[config.mk]
export PLATFORM = ihp-sg13g2
export DESIGN_NAME = voiceprint_result_reporter
export DESIGN_NICKNAME = d
export VERILOG_FILES = /design/src/rtl/voiceprint_result_reporter.sv
export SDC_FILE = /design/constraint.sdc
export NUM_CORES = 1
export LEC_CHECK = 0
export ABC_AREA = 1
export BUFFER_PORTS_ARGS = -buffer_cell sg13g2_buf_4
export CAP_MARGIN = 20
export CORE_MARGIN = 30
export CORE_UTILIZATION = 45
export CTS_BUF_LIST = sg13g2_buf_2
export CTS_CLUSTER_DIAMETER = 40
export DETAILED_ROUTE_END_ITERATION = 8
export GPL_TIMING_DRIVEN = 0
export HOLD_SLACK_MARGIN = 0.03
export PLACE_DENSITY = 0.66
export REMOVE_ABC_BUFFERS = 1
export SYNTH_ARGS = -nofsm -noshare
export SYNTH_HDL_FRONTEND = slang
export SYNTH_SLANG_ARGS = --single-unit
[constraint.sdc]
create_clock -name clk -period 1.1 [get_ports clk]
set_clock_uncertainty 0.05 [all_clocks]
set_input_delay 0.22 -clock clk [delete_from_list [all_inputs] [get_ports clk]]
set_output_delay 0.22 -clock clk [all_outputs]
set_load 0.02 [all_outputs]
[src/rtl/voiceprint_result_reporter.sv]
// Turns recognition-result and training-done events into short ASCII messages and streams
// them byte-by-byte over a valid/ready handshake to the RS232 TX serializer.
module voiceprint_result_reporter #(
    parameter logic [2:0]  NOMATCH_CODE   = 3'd7,
    parameter int unsigned INTER_BYTE_GAP = 16,
    parameter int unsigned GAP_W          = 8
) (
    input  logic       clk,
    input  logic       rst,
    input  logic [2:0] recognition_result,
    input  logic       recognition_result_flag,
    input  logic       train_down,
    input  logic       tx_ready,
    output logic       tx_valid,
    output logic [7:0] tx_data,
    output logic [2:0] last_result,
    output logic       result_valid,
    output logic       busy,
    output logic       overrun
);

    localparam bit             UseGap  = (INTER_BYTE_GAP != 0);
    localparam logic [GAP_W-1:0] GapLast = GAP_W'(INTER_BYTE_GAP - 1);

    typedef enum logic [1:0] {StIdle, StSend, StGap} state_e;

    state_e           state_q, state_d;
    logic             res_flag_q, trn_flag_q;
    logic             res_rise, trn_rise;
    logic             res_pend_q, res_pend_d;
    logic             trn_pend_q, trn_pend_d;
    logic             res_take, trn_take;
    logic [2:0]       res_buf_q;
    logic [2:0]       last_result_q;
    logic             result_valid_q;
    logic             overrun_q;
    logic             msg_trn_q, msg_trn_d;
    logic [7:0]       msg_digit_q, msg_digit_d;
    logic [2:0]       idx_q, idx_d;
    logic [2:0]       last_idx;
    logic [GAP_W-1:0] gap_cnt_q, gap_cnt_d;
    logic             done_q, done_d;

    assign res_rise = recognition_result_flag & ~res_flag_q;
    assign trn_rise = train_down & ~trn_flag_q;
    assign last_idx = msg_trn_q ? 3'd4 : 3'd5;

    // A rise in the same cycle as the FSM takes the pending bit keeps it set for the next message.
    assign res_pend_d = res_rise | (res_pend_q & ~res_take);
    assign trn_pend_d = trn_rise | (trn_pend_q & ~trn_take);

    always_comb begin
        state_d     = state_q;
        idx_d       = idx_q;
        gap_cnt_d   = gap_cnt_q;
        done_d      = done_q;
        msg_trn_d   = msg_trn_q;
        msg_digit_d = msg_digit_q;
        res_take    = 1'b0;
        trn_take    = 1'b0;
        tx_valid    = 1'b0;
        case (state_q)
            StIdle: begin
                if (res_pend_q) begin
                    res_take    = 1'b1;
                    msg_trn_d   = 1'b0;
                    msg_digit_d = (res_buf_q == NOMATCH_CODE) ? 8'h3F
                                                              : 8'h30 + {5'd0, res_buf_q};
                    idx_d       = 3'd0;
                    done_d      = 1'b0;
                    state_d     = StSend;
                end else if (trn_pend_q) begin
                    trn_take  = 1'b1;
                    msg_trn_d = 1'b1;
                    idx_d     = 3'd0;
                    done_d    = 1'b0;
                    state_d   = StSend;
                end
            end
            StSend: begin
                tx_valid = 1'b1;
                if (tx_ready) begin
                    gap_cnt_d = '0;
                    if (idx_q == last_idx) begin
                        done_d  = 1'b1;
                        state_d = UseGap ? StGap : StIdle;
                    end else begin
                        idx_d   = idx_q + 3'd1;
                        state_d = UseGap ? StGap : StSend;
                    end
                end
            end
            StGap: begin
                if (gap_cnt_q == GapLast) begin
                    state_d = done_q ? StIdle : StSend;
                end else begin
                    gap_cnt_d = gap_cnt_q + 1'b1;
                end
            end
            default: state_d = StIdle;
        endcase
    end

    always_comb begin
        tx_data = 8'h00;
        if (state_q == StSend) begin
            if (msg_trn_q) begin
                case (idx_q)
                    3'd0:    tx_data = 8'h54;
                    3'd1:    tx_data = 8'h52;
                    3'd2:    tx_data = 8'h4E;
                    3'd3:    tx_data = 8'h0D;
                    3'd4:    tx_data = 8'h0A;
                    default: tx_data = 8'h00;
                endcase
            end else begin
                case (idx_q)
                    3'd0:    tx_data = 8'h49;
                    3'd1:    tx_data = 8'h44;
                    3'd2:    tx_data = 8'h3A;
                    3'd3:    tx_data = msg_digit_q;
                    3'd4:    tx_data = 8'h0D;
                    3'd5:    tx_data = 8'h0A;
                    default: tx_data = 8'h00;
                endcase
            end
        end
    end

    always_ff @(posedge clk or posedge rst) begin
        if (rst) begin
            state_q        <= StIdle;
            res_flag_q     <= 1'b0;
            trn_flag_q     <= 1'b0;
            res_pend_q     <= 1'b0;
            trn_pend_q     <= 1'b0;
            res_buf_q      <= 3'd0;
            last_result_q  <= 3'd0;
            result_valid_q <= 1'b0;
            overrun_q      <= 1'b0;
            msg_trn_q      <= 1'b0;
            msg_digit_q    <= 8'h00;
            idx_q          <= 3'd0;
            gap_cnt_q      <= '0;
            done_q         <= 1'b0;
        end else begin
            state_q     <= state_d;
            res_flag_q  <= recognition_result_flag;
            trn_flag_q  <= train_down;
            res_pend_q  <= res_pend_d;
            trn_pend_q  <= trn_pend_d;
            msg_trn_q   <= msg_trn_d;
            msg_digit_q <= msg_digit_d;
            idx_q       <= idx_d;
            gap_cnt_q   <= gap_cnt_d;
            done_q      <= done_d;
            if (res_rise) begin
                res_buf_q      <= recognition_result;
                last_result_q  <= recognition_result;
                result_valid_q <= 1'b1;
            end
            overrun_q <= overrun_q | (res_rise & res_pend_q) | (trn_rise & trn_pend_q);
        end
    end

    assign last_result  = last_result_q;
    assign result_valid = result_valid_q;
    assign overrun      = overrun_q;
    assign busy         = (state_q != StIdle) | res_pend_q | trn_pend_q;

endmodule

==> impl_metrics.csv <==
group,metric,value,unit
placed_design,dp_cells,206,
synthesis,ys.flop_type,"dfrbpq_1",
worst_setup_path,crit_path_max_incr_delay,0.22,ns
finish,final_cells,249,
timing,fmax,771,MHz
global_route,grt_overflow_total,0,
cts,cts_max_path_buffers,2,
cts,cts_buffers,9,
synthesis,avgSynthCellArea,14.9,um^2
worst_setup_path,crit_type,"flop to output pin",
run_status,violations,"negative setup slack",
run_status,outcome,"finished with violations",
worst_setup_path,cp_cell_sequence,"buf_1, nor2_2, a21oi_2, nor2_2, nor3_1, nor2_1, buf_4",
die,num_rows,20,
die,die_area,18800,um^2
route,drc_errors,0,
finish,final_area,3510,um^2
die,fp.dieH,137,um
timing,slew_headroom,90.6,%
synthesis,synthesis.area,2690,um^2
route,vias_per_cell,5.72,
die,coreArea,5810,um^2
run,maxCapViolCount,0,
route,final_antenna_net_count,0,
timing,drv_fanout,0,
route,wl,5620,um
finish,area_growth,30.7,%
pwr,p_leak,161,nW
timing,worst_slack,-0.198,ns
finish,antennaDiodeCount,0,
global_route,grtUsageTotal,4.12,%
synthesis,synth-seq-cells,29,
route,first_pass_iters,4,
finish,final_nets,256,
synthesis,syn_inst,180,
timing,setup_viol,9,
worst_setup_path,crit_required,0.83,ns
cts,cts.clk_slew.worst_paths,0.05,ns
timing,worst_pin_slew,0.235,ns
worst_setup_path,cp-end-kind,"output pin",
synthesis,ys.warnings.count,1,
timing,fin_crit,1.30,ns
cts,clock-sinks,29,
placed_design,routabilityCongestion,0.508,
cts,cts_tree,"done",
pwr,max-vdd-ir-drop,0.00589,V
hold_path,hold_class,"input port to flop",
finish,drive_gt1_share,30.5,%
worst_setup_path,worstPathArrival,1.03,ns
pwr,p_total,3.85,mW
placed_design,dpl_cell_area,3020,um^2
die,start_util,46.3,%
die,taps,0,
worst_setup_path,cpMostUsedCell,"nor2_2",
die,dieWidth,137,um
route,first_iter_violations,89,
cts,root_buffer,"buf_2",
worst_setup_path,cp_max_fo,5,
global_route,grt_pass1_wl,8840,um
route,vias,1425,
pwr,powerDensity,1100,nW/um^2
worst_setup_path,crit_path_start_kind,"flop",
synthesis,ys_seq_area_share,52.9,%
timing,post-route-period-util,118,%
placed_design,dp_slack,-0.0789,ns
synthesis,synth.distinct_cells,22,
placed_design,port_buffers,21,
placed_design,dp_hpwl,4030,um
cts,insertion_delay,0.23,ns
global_route,antenna_found_initial,0,
timing,drv_slew,0,
global_route,grt_pass1_vias,1440,
timing,hold_slack,0.128,ns
worst_setup_path,critPathSlowestCell,"dfrbpq_2",
timing,rsz0062_at_grt,"true",
route,detail_route.wl_per_cell,22.6,um
global_route,grt_max_degree,9,
die,ios,23,
cts,ctsHtreeMaxLevel,3,
timing,hold_viol_final,0,
path summary, 6_finish.rpt:
path	startpoint	end	slack [ns]	cells past startpoint
min	recognition_result[1]	last_result[1]$_DFFE_PP0P_	0.13	2
max reg2reg	state_q[0]$_DFFE_PP0P_	idx_q[2]$_DFFE_PP0P_	0.02	8
max	idx_q[1]$_DFFE_PP0P_	tx_data[1]	-0.20	7
min reg2reg	result_valid$_DFFE_PP0P_	result_valid$_DFFE_PP0P_	0.24	1
min in group asynchronous	rst	msg_trn_q$_DFFE_PP0P_	0.26	3
max in group asynchronous	rst	trn_pend_q$_DFF_PP0_	0.18	5
layout make-up:
cell class | instances | area, um^2
clock inverters | 3 | 16.3
multi-input cells | 120 | 1160
flip-flops and latches | 29 | 1430
tie cells | 1 | 7.26
inverters | 28 | 176
fillers | 331 | 2300
repair buffers | 59 | 640
clock buffers | 9 | 81.6
critical path, delay by kind of cell (launching register included):
family	cells	cell delay (ns)
simple gates	4	0.27
flops	1	0.22
buf+inv	2	0.22
compound gates	1	0.09
cells by family after synthesis:
kind of cell	Yosys count	synth area share, %
AOI/OAI and AO/OA	37	12.7
buffers and inverters	30	6.76
DFF	29	52.9
muxes	4	2.70
other	1	0.270
and+or+nand+nor	79	24.7
Yosys cell counts (2+ instances only):
master,count,area (um^2)
nand2_2,4,43.5
nand3b_1,2,25.4
nand3_1,8,72.6
nor2_1,16,116
nand2_1,29,210
a22oi_1,3,32.5
a21oi_1,12,109
inv_1,26,142
nand4_1,3,32.7
mux2_1,4,72.6
o21ai_1,22,200
nor3_1,5,45.4
nand2b_1,6,54.4
nor2_2,4,43.5
dfrbpq_1,29,1420
state kept, by name (all words and copies together) (netlist names):
name          flops
done_q            1
gap_cnt_q         8
idx_q             3
last_result       3
msg_digit_q       5
msg_trn_q         1
overrun           1
res_flag_q        1
res_pend_q        1
result_valid      1
state_q           2
trn_flag_q        1
trn_pend_q        1
per-layer routing:
metal | global-route usage [%] | vias to the layer above | routed length [um]
Metal1 | - | 747 | -
Metal2 | 10.3 | 625 | 3030
Metal3 | 6.48 | 53 | 2340
Metal4 | 0.142 | 0 | 257
Metal5 | 0 | - | 0
what timing repair did:
item	in CTS	in global routing
endpoints found under the setup margin	20	19
pin swaps	8	10
hold buffers	2	0
setup buffers	17	12
resized for setup	23	16
hold endpoints to repair	2	0
metrics by stage:
| stage | setup TNS, ns | util, % |
|---|---|---|
| final | -1.16 | 60.5 |
| after global routing | -2.56 | 60.5 |
| after CTS | -1.15 | 57.9 |
| after detailed placement | -1.35 | 52.0 |
| after global placement | -4.51 | 51.1 |
| after floorplan | -0.0655 | - |
placed cells by master, fill, tap and decap left out, drive strengths merged, types with 3 or more instances in the layout:
cell type	instances
buf	66
nand2	33
inv	31
dfrbpq	29
o21ai	22
nor2	20
a21oi	12
nand3	8
nand2b	6
nor3	5
mux2	4
a22oi	3
nand4	3
where the power goes:
| part | internal [mW] | total, mW | switching, mW |
|---|---|---|---|
| clock network | 0.168 | 0.401 | 0.233 |
| registers | 1.80 | 1.97 | 0.168 |
| logic | 0.639 | 1.48 | 0.846 |
| total | 2.61 | 3.85 | 1.25 |
(Power assumes the default switching activity.)
